[config.mk]
export PLATFORM = asap7
export DESIGN_NAME = dma_frame_sequencer
export DESIGN_NICKNAME = d
export VERILOG_FILES = /design/src/rtl/dma_frame_sequencer.sv
export SDC_FILE = /design/constraint.sdc
export NUM_CORES = 1
export LEC_CHECK = 0
export BUFFER_PORTS_ARGS = -buffer_cell BUFx2_ASAP7_75t_R
export CAP_MARGIN = 10
export CORE_ASPECT_RATIO = 2
export CORE_MARGIN = 1
export CORE_UTILIZATION = 45
export CORNER = BC
export DETAILED_ROUTE_END_ITERATION = 10
export PLACE_DENSITY = 0.76
export SYNTH_ARGS = -nofsm -noshare
export SYNTH_HDL_FRONTEND = slang
export SYNTH_SLANG_ARGS = --single-unit
export TNS_END_PERCENT = 100
[constraint.sdc]
# times in ps, capacitances in fF
create_clock -name clk -period 265 [get_ports clk]
set_input_delay 13.25 -clock clk [delete_from_list [all_inputs] [get_ports clk]]
set_output_delay 13.25 -clock clk [all_outputs]
set_load 2 [all_outputs]
[src/rtl/dma_frame_sequencer.sv]
// dma_frame_sequencer: ping-pong frame-buffer controller for the read DMA.
// It programs the DMA control slave over Avalon-MM and swaps the read buffer
// at a frame end once the writer has finished a newer frame.
// Optional build macro: SEQ_FRAME_TIMEOUT_EN adds a watchdog that restarts
// the DMA when no frame end is seen for TIMEOUT_CYCLES cycles in RUN.
module dma_frame_sequencer #(
    parameter int          ADDR_WIDTH     = 24,
    parameter int          CNT_WIDTH      = 16,
    parameter logic [23:0] TIMEOUT_CYCLES = 24'hFFFFFF
) (
    input  logic                  clk,
    input  logic                  rst_n,
    input  logic                  cfg_enable,
    input  logic [ADDR_WIDTH-1:0] cfg_buf0_addr,
    input  logic [ADDR_WIDTH-1:0] cfg_buf1_addr,
    input  logic [29:0]           cfg_frame_words,
    input  logic                  wr_frame_done,
    output logic                  wr_buf_sel,
    output logic                  wr_buf_ready,
    output logic                  rd_buf_sel,
    input  logic                  st_valid,
    input  logic                  st_ready,
    input  logic                  st_endofpacket,
    output logic [3:0]            mm_address,
    output logic                  mm_write,
    output logic [31:0]           mm_writedata,
    output logic [3:0]            mm_byteenable,
    input  logic                  mm_waitrequest,
    output logic                  busy,
    output logic [CNT_WIDTH-1:0]  frames_shown,
    output logic                  err_timeout
);

    typedef enum logic [2:0] {
        S_IDLE     = 3'd0,
        S_WR_WORDS = 3'd1,
        S_WR_ADDR  = 3'd2,
        S_WR_EN    = 3'd3,
        S_RUN      = 3'd4,
        S_WR_DIS   = 3'd5
    } state_t;

    localparam logic [3:0] REG_ADDR  = 4'h0;
    localparam logic [3:0] REG_WORDS = 4'h4;
    localparam logic [3:0] REG_EN    = 4'h8;

    state_t state_r;
    logic   pending_r;
    logic   dma_en_r;

    logic frame_end_s;
    logic write_done_s;
    logic timeout_hit_s;

    // Zero-extended byte base address of the selected buffer.
    function automatic logic [31:0] base_word(input logic sel,
                                              input logic [ADDR_WIDTH-1:0] b0,
                                              input logic [ADDR_WIDTH-1:0] b1);
        logic [31:0] w;
        w = 32'd0;
        if (sel) begin
            w[ADDR_WIDTH-1:0] = b1;
        end else begin
            w[ADDR_WIDTH-1:0] = b0;
        end
        return w;
    endfunction

    assign frame_end_s   = st_valid && st_ready && st_endofpacket && (state_r == S_RUN);
    assign write_done_s  = mm_write && !mm_waitrequest;
    assign mm_byteenable = 4'hF;

`ifdef SEQ_FRAME_TIMEOUT_EN
    logic [23:0] wdog_r;

    assign timeout_hit_s = (state_r == S_RUN) && cfg_enable && !frame_end_s &&
                           (wdog_r == (TIMEOUT_CYCLES - 24'd1));

    // Watchdog: counts RUN cycles, cleared by frame end, timeout or leaving RUN.
    always_ff @(posedge clk or negedge rst_n) begin
        if (!rst_n) begin
            wdog_r <= 24'd0;
        end else if ((state_r == S_RUN) && !frame_end_s && !timeout_hit_s) begin
            wdog_r <= wdog_r + 24'd1;
        end else begin
            wdog_r <= 24'd0;
        end
    end
`else
    logic unused_timeout_s;

    assign timeout_hit_s    = 1'b0;
    assign unused_timeout_s = ^TIMEOUT_CYCLES;
    assign err_timeout      = 1'b0;
`endif

    // Sequencer FSM: programs the DMA, tracks the writer handshake, swaps buffers.
    always_ff @(posedge clk or negedge rst_n) begin
        if (!rst_n) begin
            state_r      <= S_IDLE;
            pending_r    <= 1'b0;
            dma_en_r     <= 1'b0;
            rd_buf_sel   <= 1'b0;
            wr_buf_sel   <= 1'b1;
            wr_buf_ready <= 1'b1;
            mm_address   <= 4'h0;
            mm_write     <= 1'b0;
            mm_writedata <= 32'd0;
            busy         <= 1'b0;
            frames_shown <= '0;
`ifdef SEQ_FRAME_TIMEOUT_EN
            err_timeout  <= 1'b0;
`endif
        end else begin
`ifdef SEQ_FRAME_TIMEOUT_EN
            err_timeout <= 1'b0;
`endif
            // A second completed frame while one is pending is dropped.
            if (wr_frame_done && !pending_r) begin
                pending_r    <= 1'b1;
                wr_buf_ready <= 1'b0;
            end

            case (state_r)
                S_IDLE: begin
                    if (cfg_enable) begin
                        state_r <= S_WR_WORDS;
                        busy    <= 1'b1;
                    end
                end

                S_WR_WORDS: begin
                    if (!mm_write) begin
                        mm_write     <= 1'b1;
                        mm_address   <= REG_WORDS;
                        mm_writedata <= {2'b00, cfg_frame_words};
                    end else if (write_done_s) begin
                        if (!cfg_enable) begin
                            state_r      <= S_WR_DIS;
                            mm_address   <= REG_EN;
                            mm_writedata <= 32'd0;
                        end else begin
                            state_r      <= S_WR_ADDR;
                            mm_address   <= REG_ADDR;
                            mm_writedata <= base_word(rd_buf_sel, cfg_buf0_addr, cfg_buf1_addr);
                        end
                    end
                end

                S_WR_ADDR: begin
                    if (write_done_s) begin
                        if (!cfg_enable) begin
                            state_r      <= S_WR_DIS;
                            mm_address   <= REG_EN;
                            mm_writedata <= 32'd0;
                        end else if (!dma_en_r) begin
                            state_r      <= S_WR_EN;
                            mm_address   <= REG_EN;
                            mm_writedata <= 32'd1;
                        end else begin
                            state_r  <= S_RUN;
                            mm_write <= 1'b0;
                        end
                    end
                end

                S_WR_EN: begin
                    if (write_done_s) begin
                        dma_en_r <= 1'b1;
                        if (!cfg_enable) begin
                            state_r      <= S_WR_DIS;
                            mm_address   <= REG_EN;
                            mm_writedata <= 32'd0;
                        end else begin
                            state_r  <= S_RUN;
                            mm_write <= 1'b0;
                        end
                    end
                end

                S_RUN: begin
                    if (frame_end_s) begin
                        frames_shown <= frames_shown + {{(CNT_WIDTH-1){1'b0}}, 1'b1};
                    end
                    if (!cfg_enable) begin
                        state_r      <= S_WR_DIS;
                        mm_write     <= 1'b1;
                        mm_address   <= REG_EN;
                        mm_writedata <= 32'd0;
                    end else if (frame_end_s && (pending_r || wr_frame_done)) begin
                        // A same-cycle wr_frame_done counts as pending here.
                        state_r      <= S_WR_ADDR;
                        rd_buf_sel   <= ~rd_buf_sel;
                        wr_buf_sel   <= rd_buf_sel;
                        pending_r    <= 1'b0;
                        wr_buf_ready <= 1'b1;
                        mm_write     <= 1'b1;
                        mm_address   <= REG_ADDR;
                        mm_writedata <= base_word(~rd_buf_sel, cfg_buf0_addr, cfg_buf1_addr);
                    end else if (timeout_hit_s) begin
`ifdef SEQ_FRAME_TIMEOUT_EN
                        err_timeout  <= 1'b1;
`endif
                        state_r      <= S_WR_ADDR;
                        mm_write     <= 1'b1;
                        mm_address   <= REG_ADDR;
                        mm_writedata <= base_word(rd_buf_sel, cfg_buf0_addr, cfg_buf1_addr);
                    end else begin
                        state_r <= S_RUN;
                    end
                end

                S_WR_DIS: begin
                    if (write_done_s) begin
                        dma_en_r <= 1'b0;
                        mm_write <= 1'b0;
                        busy     <= 1'b0;
                        state_r  <= S_IDLE;
                    end
                end

                default: begin
                    state_r  <= S_IDLE;
                    mm_write <= 1'b0;
                    busy     <= 1'b0;
                end
            endcase
        end
    end

endmodule

==> results.md, run 1 <==
- Post-synth cell types: 32
- Insertion delay to the later sink of the worst-skew pair: 46 ps
- Post-Route Skew: 2.72 ps
- Core Box Area: 115 sq um
- Worst Hold Class: input pin to flip-flop
- Syn Area/Cell: 0.143 sq um
- Final wirelength: 1390 microns
- Drt wl/cell: 1.93 microns
- Yosys reg bits: 58
- Finished layout cell area: 72.6 sq um
- RSZ-0062 raised after global routing: no
- Die Wd: 9.68 microns
- Clock transition at path regs: 15 ps
- Status: finished clean
- Async S/R FF share, synth: 100%
- Setup_tns: 0 ps
- # fillers: 626
- Initial Util: 46.1%
- Cells after synthesis: 372
- DR DRC count: 0
- Worst Path Required: 298 ps
- Core Util, Final: 63.1%
- Most frequent cells in the layout: BUFx2 (181), AO221x1 (73), TIEHIx1 (62), INVx1 (61), DFFASRHQNx1 (58)
- Slew HR: 63.4%
- # rows: 56
- Pin count of the biggest net entering global routing: 49
- Setup violations, final: 0
- DR pass1 iterations: 5
- Ys Warns: 1
- Total of max-cap violations: 0
- Post-route ant nets: 0
- Fmax: 3.98 GHz
- VDD IR max: 7520 uV
- M4 wire length: 182 microns
- CTS tree: done
- Vias per inst: 6.60
- # IOs: 148
- Top_reg_cell synth: DFFASRHQNx1
- Routed vias: 4737
- P per Cell Area: 31100 nW/um^2
- I/O Buffers: 138
- Leading cell type in the layout, fill and taps excluded: BUFx2
- Final hold viol count: 0
- Layout area overhead: 36.9%
- Vias in the first global route: 4586
- CTS Buffer Depth: 2
- GP Congestion: 0.559
- Synthesized area: 53.0 sq um
- TritonCTS buffer count: 9
- Total gr overflow: 0
- Crit-path max FO: 48
- Tmin final: 251 ps
- Die footprint: 168 sq um
- Crit path arrival time: 284 ps
- Slew Limit Fails: 0
- Setup Crit Path Kind: flip-flop to flip-flop
- Crit end category: flip-flop
- Sequential cell area fraction in the yosys report: 41.5%
- Critical Path Start Type: flip-flop
- Leakage power: 33.4 nW
- Placed instance area: 67.5 sq um
- Worst-Margin Slew: 117 ps
- Diode count: 0
- Multi-input logic area: 25.2 sq um
- Reg area: 22.0 sq um
- CTS root buf: BUFx4
- Dpl hpwl: 1070 microns
- H-tree depth: 3
- CTS Sinks: 58
- Die H: 17.4 microns
- First-pass GRT wire length: 2100 microns
- Routed wl M3: 735 microns
- Share of layout cells above drive strength 1: 44.1%
- Violation count after the first detailed-routing iteration: 204
- WL M2: 362 microns
- All-Layer GR Usage: 10.0%
- Post-route clock period utilization: 94.7%
- Layout Nets: 687
-- path summary, 6_finish.rpt --
kind / start / endpoint / slack (ps) / cells past startpoint
worst max-delay path: state_r[1]$_DFFE_PN0P_ / mm_writedata[8]$_DFFE_PN0P_ / 14 / 8
worst min-delay path: cfg_enable / mm_address[3]$_DFFE_PN0P_ / 3 / 3
worst max register to register: state_r[1]$_DFFE_PN0P_ / mm_writedata[8]$_DFFE_PN0P_ / 14 / 8
worst min register to register: frames_shown[15]$_DFFE_PN0P_ / frames_shown[15]$_DFFE_PN0P_ / 43 / 2
max in group asynchronous: rst_n / mm_write$_DFFE_PN0P_ / 212 / 5
min in group asynchronous: rst_n / mm_writedata[9]$_DFFE_PN0P_ / 11 / 5
-- per-stage QoR --
step	setup slack [ps]	hold WS, ps	std cells	total power (W)
4_1_cts	5.37	1.46	718	0.00226
5_1_grt	6.92	3.24	718	0.00234
3_5_place_dp	7.96	30.2	660	0.00194
2_1_floorplan	0.449	-12.5	437	0.00170
6_report	14.1	3.06	718	0.00226
3_3_place_gp	13.0	29.8	660	0.00192
-- routing by layer --
metal | part of all wire [%] | vias up | track usage [%]
M1 | - | 1738 | -
M5 | 7.6 | 0 | 5.43
M6 | 0 | 0 | 0
M7 | 0 | - | 0
M4 | 13 | 105 | 3.33
M2 | 26 | 2454 | 17.7
M3 | 53 | 440 | 22.2
-- report_power, final --
group	total, W	switching, W	internal [W]	leakage (nW)
clock	0.000309	0.000126	0.000183	1.70
sequential	0.000564	0.0000609	0.000503	6.75
combinational	0.00139	0.000677	0.000711	25.0
total	0.00226	0.000864	0.00140	33.4
-- final cells by class --
cell class,count,area share (%)
timing repair buffer,193,19.9
tie,67,4.04
tap,112,4.50
clock buffer,14,2.57
sequential,58,30.3
clock inverter,2,0.241
multi-input combinational,210,34.7
inverter,62,3.76
-- worst max-delay path, cell delays in order (launching register included) --
cell         delay, ps
DFFASRHQNx1         50
BUFx3               27
INVx2               17
NAND2x1             22
AND4x1              26
BUFx6f              26
AO221x1             26
AO221x1             19
OA21x2              16
-- kinds of logic (layout without fill, tap and decap cells) --
| kind of cell | after synthesis | count (layout) | share of synthesized area (%) |
|---|---|---|---|
| AOI/OAI and AO/OA | 141 | 141 | 33.5 |
| buffers and inverters | 102 | 271 | 10.9 |
| DFF | 58 | 58 | 41.5 |
| and+or+nand+nor | 54 | 54 | 9.40 |
| xor gates and xnor gates | 15 | 15 | 4.67 |
| other | 2 | 67 | 0.165 |
-- registers in the layout, summed over array words and instances, names as in the netlist, 2 cells and up --
register / count
mm_writedata: 30
mm_address: 2
frames_shown: 16
state_r: 3
-- cell usage after synthesis (all sizes together), types with 7 or more instances --
library cell / count / area [sq um]
AND3: 12 / 1.05
NOR2: 7 / 0.612
INV: 62 / 2.71
AND2: 7 / 0.612
OR4: 7 / 0.714
DFFASRHQN: 58 / 22.0
AO221: 73 / 10.6
AO21: 17 / 1.49
BUF: 40 / 3.05
XNOR2: 14 / 2.32
OA21: 34 / 3.47
NAND2: 10 / 0.933
-- repair_timing --
action                                 in CTS  in global routing
setup buffers                               0                  0
endpoints found under the hold margin      58                  0
gates resized for setup                     0                  1
hold buffers                               42                  0
setup endpoints to repair                   0                 20
No activity file was read; power rests on OpenSTA's default activity.
==> inputs of run 2 (changes only) <==
--- a/config.mk
+++ b/config.mk
@@ -12,7 +12,7 @@
 export CORE_UTILIZATION = 45
 export CORNER = BC
 export DETAILED_ROUTE_END_ITERATION = 10
-export PLACE_DENSITY = 0.76
+export PLACE_DENSITY = 0.84
 export SYNTH_ARGS = -nofsm -noshare
 export SYNTH_HDL_FRONTEND = slang
 export SYNTH_SLANG_ARGS = --single-unit
==> run 2 against run 1 <==
Net effect: die area stayed put; setup slack worse by 4.8 ps; cell area is 0.50% lower; total power up 0.64%; first-iteration DRC count is 17% higher; critical path type unchanged.
==> results.md, run 2 (synthesis gave the netlist of run 1 again) <==
- Die footprint: 168 sq um
- Crit end category: flip-flop
- Vias per inst: 6.71
- Multi-input logic area: 25.2 sq um
- Cts hold-fix bufs: 38
- Worst Setup SP: state_r[1]$_DFFE_PN0P_
- Dpl hpwl: 1070 microns
- Violation count after the first detailed-routing iteration: 238
- Post-route clock period utilization: 96.5%
- Top reg by flops: mm_writedata
- Clock transition at path regs: 16 ps
- Most frequent cells in the layout: BUFx2 (177), AO221x1 (73), INVx1 (62), TIEHIx1 (62), DFFASRHQNx1 (58)
- Crit-path slowest cell: DFFASRHQNx1
- All-Layer GR Usage: 10.5%
- Crit path cell chain: BUFx3, INVx1, NAND2x1, AND4x1, BUFx6f, AO221x1, AO221x1, OA21x2
- P per Cell Area: 31500 nW/um^2
- VDD IR max: 11100 uV
- # IOs: 148
- Share of layout cells above drive strength 1: 43.7%
- GP Congestion: 0.559
- First-pass GRT wire length: 2210 microns
- CTS Sinks: 58
- Setup_tns: 0 ps
- RSZ-0062 raised after global routing: no
- TritonCTS buffer count: 9
- Routed vias: 4803
- Worst-Margin Slew: 176 ps
- Die Wd: 9.68 microns
- CTS Buffer Depth: 2
- Top cell by count, worst path: AO221x1
- Crit path arrival time: 288 ps
- Crit-path max cell delay: 50 ps
- Insertion delay to the later sink of the worst-skew pair: 46 ps
- Slew HR: 44.9%
- Fmax: 3.91 GHz
- Post-Route Skew: 2.63 ps
- Diode count: 0
- Initial Util: 46.1%
- Reg area: 22.0 sq um
- Setup violations, final: 0
- Layout area overhead: 36.2%
- Total gr overflow: 0
- Pin count of the biggest net entering global routing: 49
- Total of max-cap violations: 0
- Crit-path max FO: 48
- Post CTS Setup Buffer Count: 0
- Reg2Reg Launch Point: state_r[1]$_DFFE_PN0P_
- # rows: 56
- Leading cell type in the layout, fill and taps excluded: BUFx2
- Core Box Area: 115 sq um
- Setup Crit Path Kind: flip-flop to flip-flop
- Max FFs per register: 30
- # fillers: 621
- Tmin final: 256 ps
- CTS root buf: BUFx4
- Post-route ant nets: 0
- Slew Limit Fails: 0
- Largest regs: mm_writedata (30), frames_shown (16), state_r (3)
- Worst Hold Class: input pin to flip-flop
- I/O Buffers: 138
- DR pass1 iterations: 4
- DR DRC count: 0
- Leakage power: 33.1 nW
- Final wirelength: 1440 microns
- Final Hold Slack: 1.99 ps
- # resized after CTS: 0
- Vias in the first global route: 4634
- Layout Nets: 685
- Die H: 17.4 microns
- H-tree depth: 3
- Hold_sp: mm_waitrequest
- CTS tree: done
- Status: finished clean
- Worst Path Required: 298 ps
- Drt wl/cell: 2.00 microns
- Critical Path Start Type: flip-flop
- Final hold viol count: 0
[run 2: changes by cell type in the layout (fill, tap and decap cells not counted)]
| cell | delta |
|---|---|
| INVx4 | -1 |
| BUFx3 | +3 |
| INVx3 | +2 |
| BUFx12 | -1 |
| INVx1 | +1 |
| BUFx2 | -4 |
| BUFx6f | -1 |
| INVx2 | -1 |
[run 2: final cells by class]
class	instances	area share [%]
Sequential cell	58	30.4
Tie cell	67	4.06
Tap cell	112	4.52
Timing Repair Buffer	191	19.7
Clock inverter	3	0.323
Multi-Input combinational cell	210	34.9
Clock buffer	13	2.26
Inverter	62	3.75
[run 2: worst max-delay path: cells and delay by family, from the launching register on]
family / cells / cell delay (ps)
buffers and inverters: 3 / 66
AOI/OAI and AO/OA: 3 / 63
DFF: 1 / 50
and+or+nand+nor: 2 / 48
[run 2: metrics by stage]
step           utilization, %  cell area [sq um]  instances  worst slack, ps  power (W)
2_1_floorplan               -               55.9        437            0.449    0.00170
3_3_place_gp             58.7               67.6        662             22.8    0.00195
3_5_place_dp             58.7               67.6        662             19.5    0.00197
4_1_cts                  62.7               72.2        716             17.0    0.00227
5_1_grt                  62.7               72.2        716             6.04    0.00234
6_report                 62.7               72.2        716             9.25    0.00228
[run 2: final timing paths]
kind	slack [ps]	depth (start not counted)	end
max in group asynchronous	188	2	wr_buf_sel$_DFFE_PN1P_
min	2	4	busy$_DFFE_PN0P_
min in group asynchronous	3	2	mm_writedata[12]$_DFFE_PN0P_
max	9	8	mm_writedata[4]$_DFFE_PN0P_
max reg2reg	9	8	mm_writedata[4]$_DFFE_PN0P_
min reg2reg	45	2	frames_shown[15]$_DFFE_PN0P_
[run 2: per-layer routing]
layer | global-route usage [%] | vias to the layer above | wire [microns]
M5 | 5.38 | 0 | 110
M1 | - | 1735 | -
M7 | 0 | - | 0
M4 | 2.90 | 114 | 162
M6 | 0 | 0 | 0
M3 | 23.6 | 423 | 778
M2 | 18.6 | 2531 | 383
[run 2: power breakdown]
part | switching (W) | internal, W | leakage [nW]
sequential | 0.0000609 | 0.000503 | 6.75
combinational | 0.000698 | 0.000727 | 24.8
clock | 0.000127 | 0.000159 | 1.50
==> inputs of run 3 (changes only) <==
--- a/config.mk
+++ b/config.mk
@@ -5,6 +5,7 @@
 export SDC_FILE = /design/constraint.sdc
 export NUM_CORES = 1
 export LEC_CHECK = 0
+export ABC_AREA = 1
 export BUFFER_PORTS_ARGS = -buffer_cell BUFx2_ASAP7_75t_R
 export CAP_MARGIN = 10
 export CORE_ASPECT_RATIO = 2
@@ -12,7 +13,7 @@
 export CORE_UTILIZATION = 45
 export CORNER = BC
 export DETAILED_ROUTE_END_ITERATION = 10
-export PLACE_DENSITY = 0.84
+export PLACE_DENSITY = 0.82
 export SYNTH_ARGS = -nofsm -noshare
 export SYNTH_HDL_FRONTEND = slang
 export SYNTH_SLANG_ARGS = --single-unit
==> run 3 against run 2 <==
Net effect: maximum frequency increased by 1.7%; clock-buffer cell count decreased by 4; hold slack improved by 0.48 ps; sequential share of layout area decreased by 5.1 points; routed wire length increased by 12%; global-route usage decreased by 0.46 points; critical endpoint is now mm_writedata[17]$_DFFE_PN0P_; highest routed layer unchanged.
==> results.md, run 3 <==
- Slew HR: 52.8%
- Layout area overhead: 30.1%
- Clock transition at path regs: 18 ps
- Vias in the first global route: 5670
- Routed vias: 5449
- Worst-Margin Slew: 151 ps
- Top reg by flops: mm_writedata
- Max FFs per register: 30
- Post-route clock period utilization: 94.9%
- Diode count: 0
- Async S/R FF share, synth: 100%
- Dpl hpwl: 1280 microns
- Crit end category: flip-flop
- Crit path arrival time: 284 ps
- Die H: 19.2 microns
- I/O Buffers: 138
- Most common cell in the netlist: NAND2x1
- Post-Route Skew: 2.70 ps
- Worst Hold Class: input pin to flip-flop
- Synthesized area: 66.6 sq um
- Leading cell type in the layout, fill and taps excluded: BUFx2
- Initial Util: 45.9%
- DR DRC count: 0
- Final wirelength: 1610 microns
- H-tree depth: 3
- Fmax: 3.98 GHz
- Yosys reg bits: 58
- Worst setup margin: 13.6 ps
- WL M2: 425 microns
- CTS Sinks: 58
- Vias per inst: 6.00
- Ys Warns: 1
- Top cells by area, synth: DFFASRHQNx1 (33%), OAI21x1 (12%), NAND2x1 (12%)
- Pre-CTS setup slack: 15.6 ps
- Yosys top cell by area: DFFASRHQNx1
- Status: finished clean
- CTS tree: done
- Die footprint: 204 sq um
- Drt wl/cell: 1.77 microns
- CTS root buf: BUFx4
- Post-route ant nets: 0
- First-pass GRT wire length: 2590 microns
- Total of max-cap violations: 0
- RSZ-0062 raised after global routing: no
- Critical Path Start Type: flip-flop
- Routed wl M3: 942 microns
- Top cells by count, synth: NAND2x1 (94), INVx1 (71), OAI21x1 (71), DFFASRHQNx1 (58), BUFx2 (35)
- Core Box Area: 145 sq um
- Share of the synthesized area in the top cell type: 33.0%
- Insertion delay to the later sink of the worst-skew pair: 47 ps
- Total gr overflow: 0
- Setup Crit Path Kind: flip-flop to flip-flop
- Top_reg_cell synth: DFFASRHQNx1
- Post-synth cell types: 26
- Slew Limit Fails: 0
- Most frequent cells in the layout: BUFx2 (184), NAND2x1 (94), INVx1 (71), OAI21x1 (71), TIEHIx1 (62)
- Violation count after the first detailed-routing iteration: 64
- Leakage power: 46.3 nW
- Layout Nets: 863
- P per Cell Area: 27100 nW/um^2
- Syn Area/Cell: 0.123 sq um
- Pin count of the biggest net entering global routing: 54
- Final hold viol count: 0
- TritonCTS buffer count: 9
- All-Layer GR Usage: 10.0%
- VDD IR max: 12700 uV
- Setup violations, final: 0
- Cells after synthesis: 543
- Share of layout cells above drive strength 1: 39.5%
- Sequential cell area fraction in the yosys report: 33.0%
- Die Wd: 10.6 microns
- GP Congestion: 0.568
- # rows: 63
- Worst Path Required: 298 ps
- DR pass1 iterations: 3
- # IOs: 148
- Post CTS Setup Buffer Count: 0
- Largest regs: mm_writedata (30), frames_shown (16), state_r (3)
- Crit-path max FO: 32
- CTS Buffer Depth: 2
- Tmin final: 251 ps
- M4 wire length: 132 microns
- Setup_tns: 0 ps
run 3: critical path, stage by stage (launching register included):
cell and delay (ps):
DFFASRHQNx1 61, NAND3x2 34, AOI211x1 31, OAI21x1 25, BUFx4 49, OAI21x1 14, NAND2x1 13
run 3: layer usage:
| metal | global-route usage [%] | part of all wire [%] |
|---|---|---|
| M3 | 24.3 | 59 |
| M2 | 16.4 | 26 |
| M5 | 4.38 | 6.8 |
| M6 | 0 | 0 |
| M7 | 0 | 0 |
| M4 | 2.85 | 8.2 |
run 3: cell families (layout without fill, tap and decap cells):
| logic type | Yosys count | after routing | synth area share, % |
|---|---|---|---|
| AO/OA/AOI/OAI | 170 | 170 | 28.9 |
| XOR/XNOR | 11 | 11 | 2.65 |
| buffers and inverters | 111 | 285 | 9.06 |
| flip-flops | 58 | 58 | 33.0 |
| other | 2 | 67 | 0.131 |
| AND/OR/NAND/NOR | 191 | 191 | 26.3 |
run 3: stage by stage:
step                      total power, W  utilization, %  cells  area [sq um]  hold WS [ps]
after global placement           0.00206            56.2    846          81.6          29.9
after floorplan                  0.00183               -    608          69.5         -12.5
final                            0.00235            59.8    908          86.7          2.47
after detailed placement         0.00209            56.2    846          81.6          30.5
after CTS                        0.00235            59.7    908          86.7          1.52
after global routing             0.00244            59.8    908          86.7          2.18
run 3: final cells by class:
cell class	instances	area, sq um
clock inverters	7	0.846
fillers	815	58.4
flip-flops and latches	58	22.0
well taps	126	3.67
repair buffers	196	14.6
clock buffers	9	0.919
multi-input cells	372	38.5
inverters	73	3.22
tie cells	67	2.93
run 3: worst paths after layout:
path                                                    from                            to  slack [ps]  depth (start not counted)
min in group asynchronous                              rst_n   mm_writedata[0]$_DFFE_PN0P_           3                          2
worst min-delay path                       cfg_buf0_addr[22]  mm_writedata[22]$_DFFE_PN0P_           2                          6
worst min register to register  frames_shown[13]$_DFFE_PN0P_  frames_shown[13]$_DFFE_PN0P_          41                          1
worst max-delay path                  state_r[1]$_DFFE_PN0P_  mm_writedata[17]$_DFFE_PN0P_          14                          6
worst max register to register        state_r[1]$_DFFE_PN0P_  mm_writedata[17]$_DFFE_PN0P_          14                          6
max in group asynchronous                              rst_n   mm_writedata[7]$_DFFE_PN0P_         192                          3
run 3: report_power, final:
part / internal, W / total [W] / switching, W
registers: 0.000449 / 0.000505 / 0.0000556
logic: 0.000605 / 0.00160 / 0.000994
clock network: 0.0000994 / 0.000244 / 0.000145
run 3: what timing repair did:
action,in CTS,in global routing
hold endpoints to repair,64,0
hold buffers,46,0
resized for setup,0,3
setup endpoints to repair,0,11
